## config.mk

```make
export PLATFORM = ihp-sg13g2
export DESIGN_NAME = alu_op_sequencer
export DESIGN_NICKNAME = d
export VERILOG_FILES = /design/src/rtl/alu_op_sequencer.sv
export SDC_FILE = /design/constraint.sdc
export NUM_CORES = 1
export LEC_CHECK = 0
export BUFFER_PORTS_ARGS = -buffer_cell sg13g2_buf_4
export CORE_MARGIN = 20
export CORE_UTILIZATION = 57
export CTS_BUF_LIST = sg13g2_buf_8
export DETAILED_ROUTE_END_ITERATION = 10
export GPL_TIMING_DRIVEN = 1
export PLACE_DENSITY = 0.89
export SETUP_SLACK_MARGIN = 0.1
export SLEW_MARGIN = 20
export SYNTH_ARGS = -nofsm -noshare
export SYNTH_HDL_FRONTEND = slang
export SYNTH_SLANG_ARGS = --single-unit
```

## constraint.sdc

```tcl
create_clock -name clock -period 1.9 [get_ports clock]
set_input_delay 0 -clock clock [delete_from_list [all_inputs] [get_ports clock]]
set_output_delay 0 -clock clock [all_outputs]
set_load 0.01 [all_outputs]
```

## src/rtl/alu_op_sequencer.sv

```systemverilog
// Control sequencer for a single-bus ALU datapath: steps one register-to-register
// operation through operand load, execute and write-back, pulsing done at the end.
module alu_op_sequencer #(
  parameter int NUM_REGS = 16,
  parameter int IDX_W    = 4
) (
  input  logic                clock,
  input  logic                clear,
  input  logic                start,
  input  logic [3:0]          op,
  input  logic [IDX_W-1:0]    src_a,
  input  logic [IDX_W-1:0]    src_b,
  input  logic [IDX_W-1:0]    dst,
  output logic [NUM_REGS-1:0] r_out,
  output logic [NUM_REGS-1:0] r_in,
  output logic                y_in,
  output logic                z_in,
  output logic                z_out,
  output logic [3:0]          alu_op,
  output logic                busy,
  output logic                done,
  output logic                err
);

  // state  | meaning
  // IDLE   | waiting for start, no strobes
  // LOAD_A | src_a drives bus, Y loads
  // EXEC   | src_b drives bus (none for NOT), ALU result into Z
  // WB     | Z drives bus, dst loads
  // FIN    | done pulse, err if the op code was illegal
  typedef enum logic [2:0] {
    S_IDLE   = 3'd0,
    S_LOAD_A = 3'd1,
    S_EXEC   = 3'd2,
    S_WB     = 3'd3,
    S_FIN    = 3'd4
  } state_e;

  localparam logic [3:0]          OP_NOT  = 4'd2;
  localparam logic [3:0]          OP_MAX  = 4'd4;
  localparam logic [NUM_REGS-1:0] ONE_HOT = {{(NUM_REGS-1){1'b0}}, 1'b1};

  state_e           state_q, state_d;
  logic [3:0]       op_q, op_d;
  logic [IDX_W-1:0] src_a_q, src_a_d;
  logic [IDX_W-1:0] src_b_q, src_b_d;
  logic [IDX_W-1:0] dst_q, dst_d;
  logic             illegal_q, illegal_d;

  always_ff @(posedge clock) begin
    if (!clear) begin
      state_q   <= S_IDLE;
      op_q      <= '0;
      src_a_q   <= '0;
      src_b_q   <= '0;
      dst_q     <= '0;
      illegal_q <= 1'b0;
    end else begin
      state_q   <= state_d;
      op_q      <= op_d;
      src_a_q   <= src_a_d;
      src_b_q   <= src_b_d;
      dst_q     <= dst_d;
      illegal_q <= illegal_d;
    end
  end

  // Request fields are captured only on acceptance, so inputs are free to move afterwards.
  always_comb begin
    state_d   = state_q;
    op_d      = op_q;
    src_a_d   = src_a_q;
    src_b_d   = src_b_q;
    dst_d     = dst_q;
    illegal_d = illegal_q;
    case (state_q)
      S_IDLE: begin
        if (start) begin
          op_d    = op;
          src_a_d = src_a;
          src_b_d = src_b;
          dst_d   = dst;
          if (op <= OP_MAX) begin
            illegal_d = 1'b0;
            state_d   = S_LOAD_A;
          end else begin
            illegal_d = 1'b1;
            state_d   = S_FIN;
          end
        end
      end
      S_LOAD_A: state_d = S_EXEC;
      S_EXEC:   state_d = S_WB;
      S_WB:     state_d = S_FIN;
      S_FIN: begin
        illegal_d = 1'b0;
        state_d   = S_IDLE;
      end
      default:  state_d = S_IDLE;
    endcase
  end

  always_comb begin
    r_out  = '0;
    r_in   = '0;
    y_in   = 1'b0;
    z_in   = 1'b0;
    z_out  = 1'b0;
    alu_op = '0;
    busy   = (state_q != S_IDLE);
    done   = 1'b0;
    err    = 1'b0;
    case (state_q)
      S_LOAD_A: begin
        r_out = ONE_HOT << src_a_q;
        y_in  = 1'b1;
      end
      S_EXEC: begin
        r_out  = (op_q == OP_NOT) ? '0 : (ONE_HOT << src_b_q);
        z_in   = 1'b1;
        alu_op = op_q;
      end
      S_WB: begin
        z_out = 1'b1;
        r_in  = ONE_HOT << dst_q;
      end
      S_FIN: begin
        done = 1'b1;
        err  = illegal_q;
      end
      default: ;
    endcase
  end

endmodule

```

### Yosys cells after proc, flatten, opt, wreduce, memory -nomap -nowiden

Index checks and enable logic that the tools add are counted.
W data, S select, Z words.

| operators by class | value |
|---|---|
| add/subtract/negate cells | 0 |
| $mul | 0 |
| divide/modulo/power cells | 0 |
| magnitude comparators | 1 |
| eq/ne operators | 6 |
| shifts and indexed selects | 3 |
| muxes and demuxes | 15 |
| bitwise gates (word level) | 0 |
| reduce and logical (&&, ||, !) cells | 5 |

Operators with widths:

| kind | number |
|---|---|
| $shl A1 B4 Y16 const A | 3 |
| $mux W16 | 2 |
| $pmux W16 S2 | 1 |
| $pmux W3 S4 | 1 |
| $mux W1 | 7 |
| $eq A3 B2 Y1 const B | 2 |
| $mux W3 | 2 |
| $eq A4 B2 Y1 const B | 1 |
| $le A4 B3 Y1 const B | 1 |
| $mux W4 | 1 |
| $reduce_and A2 Y1 | 2 |
| $eq A3 B1 Y1 const B | 1 |
| $eq A3 B3 Y1 const B | 1 |
| $logic_not A3 Y1 | 1 |
| $reduce_bool A3 Y1 | 1 |
| $ne A2 B2 Y1 const B | 1 |
| $pmux W1 S2 | 1 |
| $reduce_bool A2 Y1 | 1 |

| storage, ports and cells | value |
|---|---|
| register bits | 20 |
| latch bits | 0 |
| bits in writable memories | 0 |
| memory bits (read-only) | 0 |
| input bits | 19 |
| output and inout port bits | 42 |
| memories kept | 0 |

### Logic depth before layout (Yosys ltp)

Gate-level depths: netlist of the first run.

| logic depth | value |
|---|---|
| depth after elaboration | 4 |
| mapped depth | 6 |
| mapped depth without buffers | 3 |

### Worst setup path before layout of the first run

No wires, ideal clock.

| timing path | value |
|---|---|
| path type | flip-flop to flip-flop |
| start | register state_q[1] |
| end | register dst_q[1] |
| arrival | 896 ps |
| data required time | 1778 ps |
| setup slack | 883 ps |
| cell stages (with the launch flop) | 5 |
| buffers on the path | 1 |
| clock period less this slack | 1017 ps |
| path through | dfrbpq_1 > or2_2 > nor3_2 > buf_8 > mux2_1 |

| on the way | value |
|---|---|
| longest elaborated chain between the ends | 2 |

Ends and longest elaborated chain:

| item | RTL line | source |
|---|---|---|
| start, declared | 43 | `state_e state_q, state_d;` |
| start signal, assigned | 59 | `state_q <= state_d;` |
| $logic_not A3 Y1 | 76 | `case (state_q)` |
| $reduce_and A2 Y1 (no source line) | - |  |
| end signal, assigned | 63 | `dst_q <= dst_d;` |
| end, declared | 47 | `logic [IDX_W-1:0] dst_q, dst_d;` |

Every way passes these cells.
A chain may end at the register's enable or synchronous reset.

### Worst setup path after layout of the first run

| timing path | value |
|---|---|
| start | register state_q[1] |
| end | output r_out[10] |

| on the way | value |
|---|---|
| longest elaborated chain between the ends | 2 |
| elaborated cells between the ends (all ways) | 3 |
| those cells by class | eq/ne: 2; mux: 1 |

Ends and longest elaborated chain:

| item | RTL line | source |
|---|---|---|
| $eq A3 B2 Y1 / $eq A3 B1 Y1 (equally long branches) | 113 | `case (state_q)` |
| $pmux W16 S2 * | 113 |  |
| end, declared | 14 | `output logic [NUM_REGS-1:0] r_out,` |

Every way passes the cells marked *; elsewhere a longest branch is shown, timed or not.

==> metrics.md, run 1 <==
| Metric | Value |
|---|---|
| Clock Sinks | `20` |
| Fraction of layout cells with a size suffix above 1 | `0.257` |
| Worst Path Buf+Inv | `3` |
| Tightest Pin Transition | `approximately 0.36 ns` |
| Number of global-route vias before repair | `approximately 1700` |
| Detail Placement HPWL | `5830 µm` |
| Max_slew headroom | `0.856` |
| Top post-synthesis cells by area | `dfrbpq_1 (35%), and2_1 (13%), nand4_1 (7.7%)` |
| All-Layer GR Usage | `0.0878` |
| Post-Place Cells | `287` |
| Maximum clock frequency | `736 MHz` |
| First-pass GRT wire length | `12000 µm` |
| Fillcell total | `165` |
| WL per Instance | `26.0 µm` |
| Die ar. | `between 10000 and 15000 µm²` |
| Crit Path Category | `reg -> out` |
| Post-CTS Setup Bufs | `0` |
| XOR/XNOR Fraction of Synth Area | `0` |
| Sequential share of the synthesized area | `0.348` |
| Syn-to-layout area delta | `40.1%` |
| Die H | `110 µm` |
| Largest net degree at the start of global routing | `9` |
| Final wirelength | `~7600 µm` |
| Max-fanout violation count | `0` |
| Antenna diodes | `0` |
| Initial DRC Count | `118` |
| Worst-path clk slew | `0.03 ns` |
| Final-stage net count | `around 310` |
| Setup violators final | `0` |
| CP max stage cell | `nor2b_1` |
| Post-synthesis compound-gate area fraction | `0.0773` |
| Number of buffers created by CTS | `5` |
| Post-route clock period utilization | `0.715` |
| Commonest non-fill, non-tap cells in the layout | `buf_4 (60), and2_1 (41), o21ai_1 (21)` |
| Max IR drop VDD | `a little under 5 mV` |
| Clk Latency, worst-skew pair | `~0.14 ns` |
| Antenna viol nets, final | `0` |
| CP arrival | `1.36 ns` |
| CTS H-tree depth | `2` |
| Routability cong. | `about 0.53` |
| Crit end category | `output port` |
| Hold Buf Count CTS | `0` |
| Worst Skew | `0.00251 ns` |
| #FFs+latches synth | `20` |
| Distinct cell type count after synthesis | `25` |
| Crit-path cells | `nor2b_1 > buf_1 > buf_1 > nand3_1 > o21ai_1 > buf_4` |
| Final Max Slew Viols | `0` |
| Cell Area, Placed | `3830 µm²` |
| Largest family of logic cells by synthesized area | `simple AND/OR/NAND/NOR gates` |
| Final hold vios | `0` |
| Root Buffer | `buf_8` |
| Final non-filler cell total | `292` |
| Residual DRC | `0` |
| IO Pins | `61` |
| Floorplan row count | `17` |
| Most common cell after layout, fill and taps aside | `buf_4` |
| Final Util | `0.876` |
| Worst Hold Class | `in -> reg` |
| Clk buf depth | `2` |
| Initial antenna violation count | `0` |
| Post-CTS sizing | `0` |
| CP delay by family, top | `buffers and inverters` |
| Startpoint types | `register` |
| Multi-input combinational cell area | `1680 µm²` |
| Max Cap Violations | `0` |
| Vias/cell | `6.12` |
| Tapcell count | `0` |
| Critical path fanouts, max | `8` |
| Core area | `4500 µm²` |
| Fin Setup TNS | `0 ns` |
| Die X | `110 µm` |
| Most area-hungry cell type in the Yosys netlist | `dfrbpq_1` |
| Ys Warns | `1` |
| Power Density | `288 nW/µm²` |
| Avg Cell Area, Syn | `13.7 µm²` |
| Post-synth top area share | `0.348` |
| Max incr delay on CP | `about 0.28 ns` |
| Post-synthesis mux area share | `0.107` |
| Leak pwr | `71.4 nW` |
| Mapped cell area | `2820 µm²` |
| Status | `complete, no violations` |
| Most used cell, CP | `buf_1` |
| First-pass iteration count of the detailed router | `4` |
| TritonCTS clock tree | `done` |
| Total gr overflow | `0` |
| Post-Synthesis Cells | `205` |
| Via count | `1786` |
| Simple-gate share of the synthesized area | `0.412` |
| Critical path required time | `1.90 ns` |
| IO Port Bufs | `60` |
| Sequential Area | `980 µm²` |
| Initial Utilization | `0.625` |
| RSZ-0062 raised after global routing | `no` |
| Post-layout min period | `~1.4 ns` |
| Post-route cell area | `3950 µm²` |
-- kinds of logic (layout without fill, tap and decap cells) --
group                  count (synthesis)  in the layout
AOI/OAI and AO/OA                     24             24
buffers and inverters                 20             88
muxes                                 16             16
and+or+nand+nor                      124            124
other                                  1             20
DFF                                   20             20
-- worst min-delay path: stages --
cell,delay (ns)
buf_4,0.06
and2_1,0.06
mux2_1,0.10
-- metal layers --
metal   global-route usage  vias to the layer above  wire (µm)  share of wire
Metal3               0.131                       77       3220           0.42
Metal5                   0                        -          0              0
Metal2               0.234                      827       4030           0.53
Metal1                   -                      882          -              -
Metal4                   0                        0        335          0.044
-- Yosys cell counts --
| master | instances |
|---|---|
| nand3b_1 | 2 |
| o21ai_1 | 21 |
| or2_2 | 1 |
| a21oi_1 | 3 |
| dfrbpq_1 | 20 |
| nand2b_1 | 5 |
| nand4_1 | 20 |
| nor2b_2 | 1 |
| buf_1 | 10 |
| or4_2 | 1 |
| or2_1 | 1 |
| mux2_1 | 10 |
| nor3_1 | 5 |
| nor3_2 | 1 |
| nor2b_1 | 13 |
| inv_1 | 8 |
| mux2_2 | 6 |
| or3_1 | 2 |
| buf_8 | 1 |
| nor2_1 | 16 |
| and2_1 | 41 |
| nand2_1 | 3 |
| tiehi | 1 |
| buf_2 | 1 |
| nand3_1 | 12 |
-- sequential cells by signal, indices dropped and copies added, names as in the netlist --
name,count
state_q,3
illegal_q,1
dst_q,4
src_a_q,4
op_q,4
src_b_q,4
-- cell type report --
cell class	count	area share
clock buffers	5	0.0299
inverters	8	0.0110
multi-input cells	164	0.426
flip-flops and latches	20	0.248
tie cells	20	0.0368
repair buffers	75	0.248
-- stage by stage --
| stage | total power [mW] | setup WS [ns] | hold WS [ns] |
|---|---|---|---|
| after floorplan | 0.760 | 0.883 | 0.156 |
| after global placement | 0.816 | 0.742 | 0.259 |
| after detailed placement | 0.824 | 0.695 | 0.258 |
| after CTS | 1.13 | 0.571 | 0.112 |
| after global routing | 1.16 | 0.458 | 0.113 |
| final | 1.13 | 0.541 | 0.115 |
-- final timing paths --
| path | cells past startpoint | start | slack (ns) | end |
|---|---|---|---|---|
| setup / recovery | 6 | state_q[1]$_SDFFE_PN0P_ | 0.54 | r_out[10] |
| hold / removal | 3 | src_a[0] | 0.12 | src_a_q[0]$_SDFFE_PN0P_ |
| setup reg to reg | 4 | state_q[0]$_SDFFE_PN0P_ | 0.60 | src_b_q[3]$_SDFFE_PN0P_ |
| hold reg to reg | 2 | illegal_q$_SDFFE_PN0P_ | 0.30 | illegal_q$_SDFFE_PN0P_ |
-- where the power goes --
| part | switching, mW | total (mW) | internal (mW) |
|---|---|---|---|
| Clock | 0.110 | 0.304 | 0.194 |
| Combinational | 0.100 | 0.194 | 0.0933 |
| Sequential | 0.0252 | 0.637 | 0.612 |
| Total | 0.236 | 1.13 | 0.899 |
Power figures use the tool's default switching activity.
==> run 2, diff against run 1 <==
CORE_UTILIZATION = 53   (was 57)
PLACE_DENSITY = 0.83   (was 0.89)
clock period = 1.35 ns   (was 1.9 ns; I/O delays follow)
==> run 2 against run 1 <==
  * Via count is 8.9% lower
  * Worst setup slack lost 0.39 ns
  * Sequential cell count unchanged
  * Clock skew decreased by 0.00056 ns
  * Critical path type unchanged
  * Register-to-register slack lost 0.39 ns
  * Combinational power rose by 37%
  * Core utilization is 7.5 points lower
  * First-iteration DRC count fell by 47%
  * Non-clock buffer count did not move
==> metrics.md, run 2 (synthesis gave the netlist of run 1 again) <==
| Metric | Value |
|---|---|
| Status | `complete, no violations` |
| Commonest non-fill, non-tap cells in the layout | `buf_4 (60), and2_1 (41), o21ai_1 (21)` |
| Post-layout min period | `1.20 ns` |
| Setup WS pre-CTS | `around 0.24 ns` |
| CP max stage cell | `o21ai_1` |
| Floorplan row count | `18` |
| Residual DRC | `0` |
| Final hold vios | `0` |
| Power Density | `a little under 400 nW/µm²` |
| Final Max Slew Viols | `0` |
| Syn-to-layout area delta | `40.4%` |
| Final worst setup slack | `~0.15 ns` |
| Metal2 Use GR | `0.194` |
| Most common cell after layout, fill and taps aside | `buf_4` |
| Crit-path cells | `or2_1 > o21ai_1 > buf_2 > o21ai_1 > buf_4` |
| Most used cell, CP | `o21ai_1` |
| Die X | `113 µm` |
| Tightest Pin Transition | `0.425 ns` |
| Total gr overflow | `0` |
| Initial Utilization | `0.571` |
| Routability cong. | `0.511` |
| CTS H-tree depth | `2` |
| Multi-input combinational cell area | `1680 µm²` |
| Core area | `4930 µm²` |
| Fraction of layout cells with a size suffix above 1 | `0.267` |
| Worst Hold Class | `in -> reg` |
| Post-CTS Setup Bufs | `0` |
| Hold endpoint | `state_q[1]$_SDFFE_PN0P_` |
| Crit end category | `output port` |
| R2r setup slk | `roughly 0.21 ns` |
| Antenna viol nets, final | `0` |
| Antenna diodes | `0` |
| Fin Setup TNS | `0 ns` |
| Number of buffers created by CTS | `5` |
| Root Buffer | `buf_8` |
| IO Port Bufs | `60` |
| Via count | `1627` |
| Metal3 Use GR | `0.108` |
| FF-to-FF path depth | `4` |
| Clock Sinks | `20` |
| Max incr delay on CP | `0.34 ns` |
| Initial DRC Count | `62` |
| Sequential Area | `980 µm²` |
| Final non-filler cell total | `292` |
| Critical path fanouts, max | `7` |
| Fillcell total | `232` |
| Critical path required time | `1.35 ns` |
| Max IR drop VDD | `4.42 mV` |
| Reg-to-reg critical path endpoint | `dst_q[3]$_SDFFE_PN0P_` |
| Worst-path clk slew | `0.03 ns` |
| IO Pins | `61` |
| Detail Placement HPWL | `5610 µm` |
| Tapcell count | `0` |
| Post-Place Cells | `287` |
| Leak pwr | `89.0 nW` |
| Initial antenna violation count | `0` |
| TritonCTS clock tree | `done` |
| Maximum clock frequency | `836 MHz` |
| Die H | `approximately 110 µm` |
| Hold Buf Count CTS | `0` |
| Global routing's busiest layer | `Metal2` |
| All-Layer GR Usage | `0.0727` |
| Die ar. | `12700 µm²` |
| Setup violators final | `0` |
| Hold depth | `3` |
| Worst Path Buf+Inv | `2` |
| First-pass GRT wire length | `~10000 µm` |
| Final wirelength | `6550 µm` |
| CP arrival | `1.20 ns` |
| Final-stage net count | `313` |
| Vias/cell | `about 5.6` |
| Hold Startpoint | `clear` |
| Max_slew headroom | `0.830` |
| Clk Latency, worst-skew pair | `0.14 ns` |
| Max Cap Violations | `0` |
| Largest net degree at the start of global routing | `9` |
| CP delay by family, top | `compound AO/OA/AOI/OAI gates` |
| Clk buf depth | `2` |
| Worst Skew | `between 0.0015 and 0.002 ns` |
| Routing usage on Metal4 | `0` |
| Crit Path Category | `reg -> out` |
| WL per Instance | `around 22 µm` |
| Post-route clock period utilization | `0.886` |
| Final Util | `0.802` |
| First-pass iteration count of the detailed router | `4` |
| Startpoint types | `register` |
| Max-fanout violation count | `0` |
| Number of global-route vias before repair | `1636` |
| RSZ-0062 raised after global routing | `no` |
| RR Startpoint | `state_q[0]$_SDFFE_PN0P_` |
-- run 2: changes by cell type in the layout (fill, tap and decap cells not counted) --
cell / previous run / this run
buf_1: 15 / 13
buf_2: 0 / 2
nor2b_1: 13 / 12
nor2b_2: 1 / 2
-- run 2: through the flow --
step,power [mW],hold WS (ns),instance area (µm²)
after floorplan,1.07,0.156,2950
after global routing,1.63,0.117,3950
final,1.57,0.109,3950
after detailed placement,1.16,0.247,3830
after global placement,1.15,0.249,3830
after CTS,1.57,0.101,3950
-- run 2: timing repair --
action | 4_1_cts | 5_1_grt
resized for setup | 0 | 1
hold endpoints to repair | 0 | 0
endpoints found under the setup margin | 0 | 11
-- run 2: per-layer routing --
layer	part of all wire	wire, µm
Metal5	0	0
Metal4	0.021	137
Metal3	0.43	2830
Metal2	0.55	3580
-- run 2: cell type report --
type / count / share of cell area
sequential: 20 / 0.248
timing repair buffer: 75 / 0.249
multi-input combinational: 164 / 0.426
tie: 20 / 0.0367
clock buffer: 5 / 0.0298
inverter: 8 / 0.0110
-- run 2: report_power, final --
group / internal [mW] / switching [mW]
Combinational: 0.133 / 0.132
Sequential: 0.862 / 0.0309
Clock: 0.272 / 0.142
-- run 2: worst max-delay path by stage --
stage	start	end	slack, ns	cells after the start
CTS	state_q[1]$_SDFFE_PN0P_	r_out[15]	0.12	5
floorplan	state_q[1]$_SDFFE_PN0P_	dst_q[2]$_SDFFE_PN0P_	0.33	4
finish	op_q[2]$_SDFFE_PN0P_	r_out[12]	0.15	5
detailed placement	state_q[1]$_SDFFE_PN0P_	dst_q[0]$_SDFFE_PN0P_	0.24	4
global placement	state_q[1]$_SDFFE_PN0P_	src_a_q[3]$_SDFFE_PN0P_	0.30	4
global route	op_q[0]$_SDFFE_PN0P_	r_out[7]	0.10	5
-- run 2: worst reg2reg max path, stage delays in order, from the launching register on --
cell	delay, ns
dfrbpq_1	0.22
or2_2	0.18
nor3_2	0.20
buf_1	0.21
mux2_2	0.21
==> run 3, diff against run 2 <==
CORE_UTILIZATION = 57   (was 53)
PLACE_DENSITY = 0.9   (was 0.83)
clock period = 1.4 ns   (was 1.35 ns; I/O delays follow)
==> run 3 against run 2 <==
  * Core utilization rose by 8.3 points
  * Worst setup slack improved by 0.033 ns
  * Combinational power rose by 4%
  * Non-clock buffer count rose by 2
  * Clock skew barely moved
  * Worst hold slack got worse by 0.017 ns
  * First-iteration DRC count rose by 110%
  * Power fell by 0.94%
  * Sequential power fell by 3.0%
  * Critical path depth fell by 1
  * Critical path type is now reg -> reg
==> metrics.md, run 3 (synthesis gave the netlist of run 1 again) <==
| Metric | Value |
|---|---|
| Syn-to-layout area delta | `41.4%` |
| Status | `complete, no violations` |
| Tapcell count | `0` |
| Critical path required time | `around 1.4 ns` |
| Final wirelength | `7910 µm` |
| Critical path fanouts, max | `8` |
| Fraction of layout cells with a size suffix above 1 | `0.272` |
| Worst-path clk slew | `0.03 ns` |
| Initial Utilization | `0.625` |
| Detail Placement HPWL | `5690 µm` |
| Floorplan row count | `17` |
| Multi-input combinational cell area | `1680 µm²` |
| IO Port Bufs | `60` |
| Vias/cell | `6.27` |
| Worst Hold Class | `in -> reg` |
| Leak pwr | `68.0 nW` |
| Clk Latency, worst-skew pair | `approximately 0.14 ns` |
| Fin Setup TNS | `0 ns` |
| Startpoint types | `register` |
| Clk buf depth | `2` |
| Fillcell total | `167` |
| Commonest non-fill, non-tap cells in the layout | `buf_4 (62), and2_1 (41), o21ai_1 (21)` |
| Initial antenna violation count | `0` |
| Hold Buf Count CTS | `0` |
| Max IR drop VDD | `between 5 and 6 mV` |
| RSZ-0062 raised after global routing | `no` |
| Most common cell after layout, fill and taps aside | `buf_4` |
| WL per Instance | `26.9 µm` |
| Die H | `between 100 and 150 µm` |
| Setup violators final | `0` |
| Antenna diodes | `0` |
| Number of global-route vias before repair | `1777` |
| Post-route clock period utilization | `0.866` |
| Logic gate share of total power | `0.177` |
| CTS H-tree depth | `2` |
| Root Buffer | `buf_8` |
| Post-layout min period | `around 1.2 ns` |
| Clock Sinks | `20` |
| Max-fanout violation count | `0` |
| Max incr delay on CP | `0.24 ns` |
| Residual DRC | `0` |
| Worst Skew | `0.00202 ns` |
| Net Switching | `0.329 mW` |
| Max_slew headroom | `0.870` |
| Final-stage net count | `315` |
| Worst Path Buf+Inv | `1` |
| IO Pins | `61` |
| Final Max Slew Viols | `0` |
| Die X | `110 µm` |
| Int Power | `1.23 mW` |
| Total gr overflow | `0` |
| All-Layer GR Usage | `0.0928` |
| Crit Path Category | `reg -> reg` |
| Final hold vios | `0` |
| Flop pwr share | `0.556` |
| Sequential Area | `approximately 980 µm²` |
| Antenna viol nets, final | `0` |
| Via count | `about 1800` |
| CP arrival | `1.23 ns` |
| Core area | `between 4000 and 5000 µm²` |
| Die ar. | `between 10000 and 15000 µm²` |
| First-pass GRT wire length | `12500 µm` |
| Number of buffers created by CTS | `5` |
| Clock share of power | `0.267` |
| Initial DRC Count | `between 100 and 150` |
| Crit-path cells | `or2_2 > nor3_2 > buf_2 > mux2_2` |
| CP max stage cell | `nor3_2` |
| Routability cong. | `0.539` |
| Crit end category | `register` |
| TritonCTS clock tree | `done` |
| Switching part of the total | `0.211` |
| Max Cap Violations | `0` |
| First-pass iteration count of the detailed router | `4` |
| Maximum clock frequency | `just over 800 MHz` |
| Power Density | `391 nW/µm²` |
| CP delay by family, top | `simple AND/OR/NAND/NOR gates` |
| Tightest Pin Transition | `about 0.33 ns` |
| Post-layout power | `1.56 mW` |
| Largest net degree at the start of global routing | `9` |
==> run 3: repair_timing <==
action	4_1_cts	5_1_grt
setup buffers	0	3
gates resized for setup	0	1
setup endpoints to repair	0	11
==> run 3: routing by layer <==
metal   GRT usage  vias up  routed length (µm)
Metal2      0.243      834                3880
Metal3      0.131      125                3250
Metal5          0        -                   0
Metal1          -      883                   -
Metal4     0.0137        0                 779
==> run 3: worst paths after layout <==
path,start,end,slack (ns),cells past startpoint
worst max-delay path,state_q[0]$_SDFFE_PN0P_,src_a_q[3]$_SDFFE_PN0P_,0.19,4
worst max register to register,state_q[0]$_SDFFE_PN0P_,src_a_q[3]$_SDFFE_PN0P_,0.19,4
worst min register to register,illegal_q$_SDFFE_PN0P_,illegal_q$_SDFFE_PN0P_,0.34,2
worst min-delay path,clear,illegal_q$_SDFFE_PN0P_,0.09,3
==> run 3: through the flow <==
stage	utilization	setup WS [ns]	cell area [µm²]	instances	hold slack, ns
final	0.884	0.187	3980	294	0.0920
after global routing	0.884	0.132	3980	294	0.0961
after CTS	0.876	0.139	3940	291	0.0782
after detailed placement	0.849	0.249	3820	286	0.218
after global placement	0.849	0.285	3820	286	0.211
after floorplan	-	0.383	2950	224	0.156
==> run 3: cell type report <==
class	instances	share of cell area
timing repair buffer	77	0.254
multi-input combinational	164	0.423
tie	20	0.0364
inverter	8	0.0109
clock buffer	5	0.0296
sequential	20	0.246
==> run 3: power by group through the flow <==
stage	logic [mW]	clock network, mW	registers (mW)
global placement	0.243	0	0.866
floorplan	0.175	0	0.856
finish	0.275	0.416	0.866
global route	0.295	0.441	0.870
detailed placement	0.250	0	0.868
CTS	0.258	0.416	0.864
==> run 3: worst register-to-register path, delay by kind of cell, from the launching register on <==
kind / cells / stage delay (ns)
multiplexers: 1 / 0.21
flip-flops: 1 / 0.23
buffers and inverters: 1 / 0.22
AND/OR/NAND/NOR: 2 / 0.44
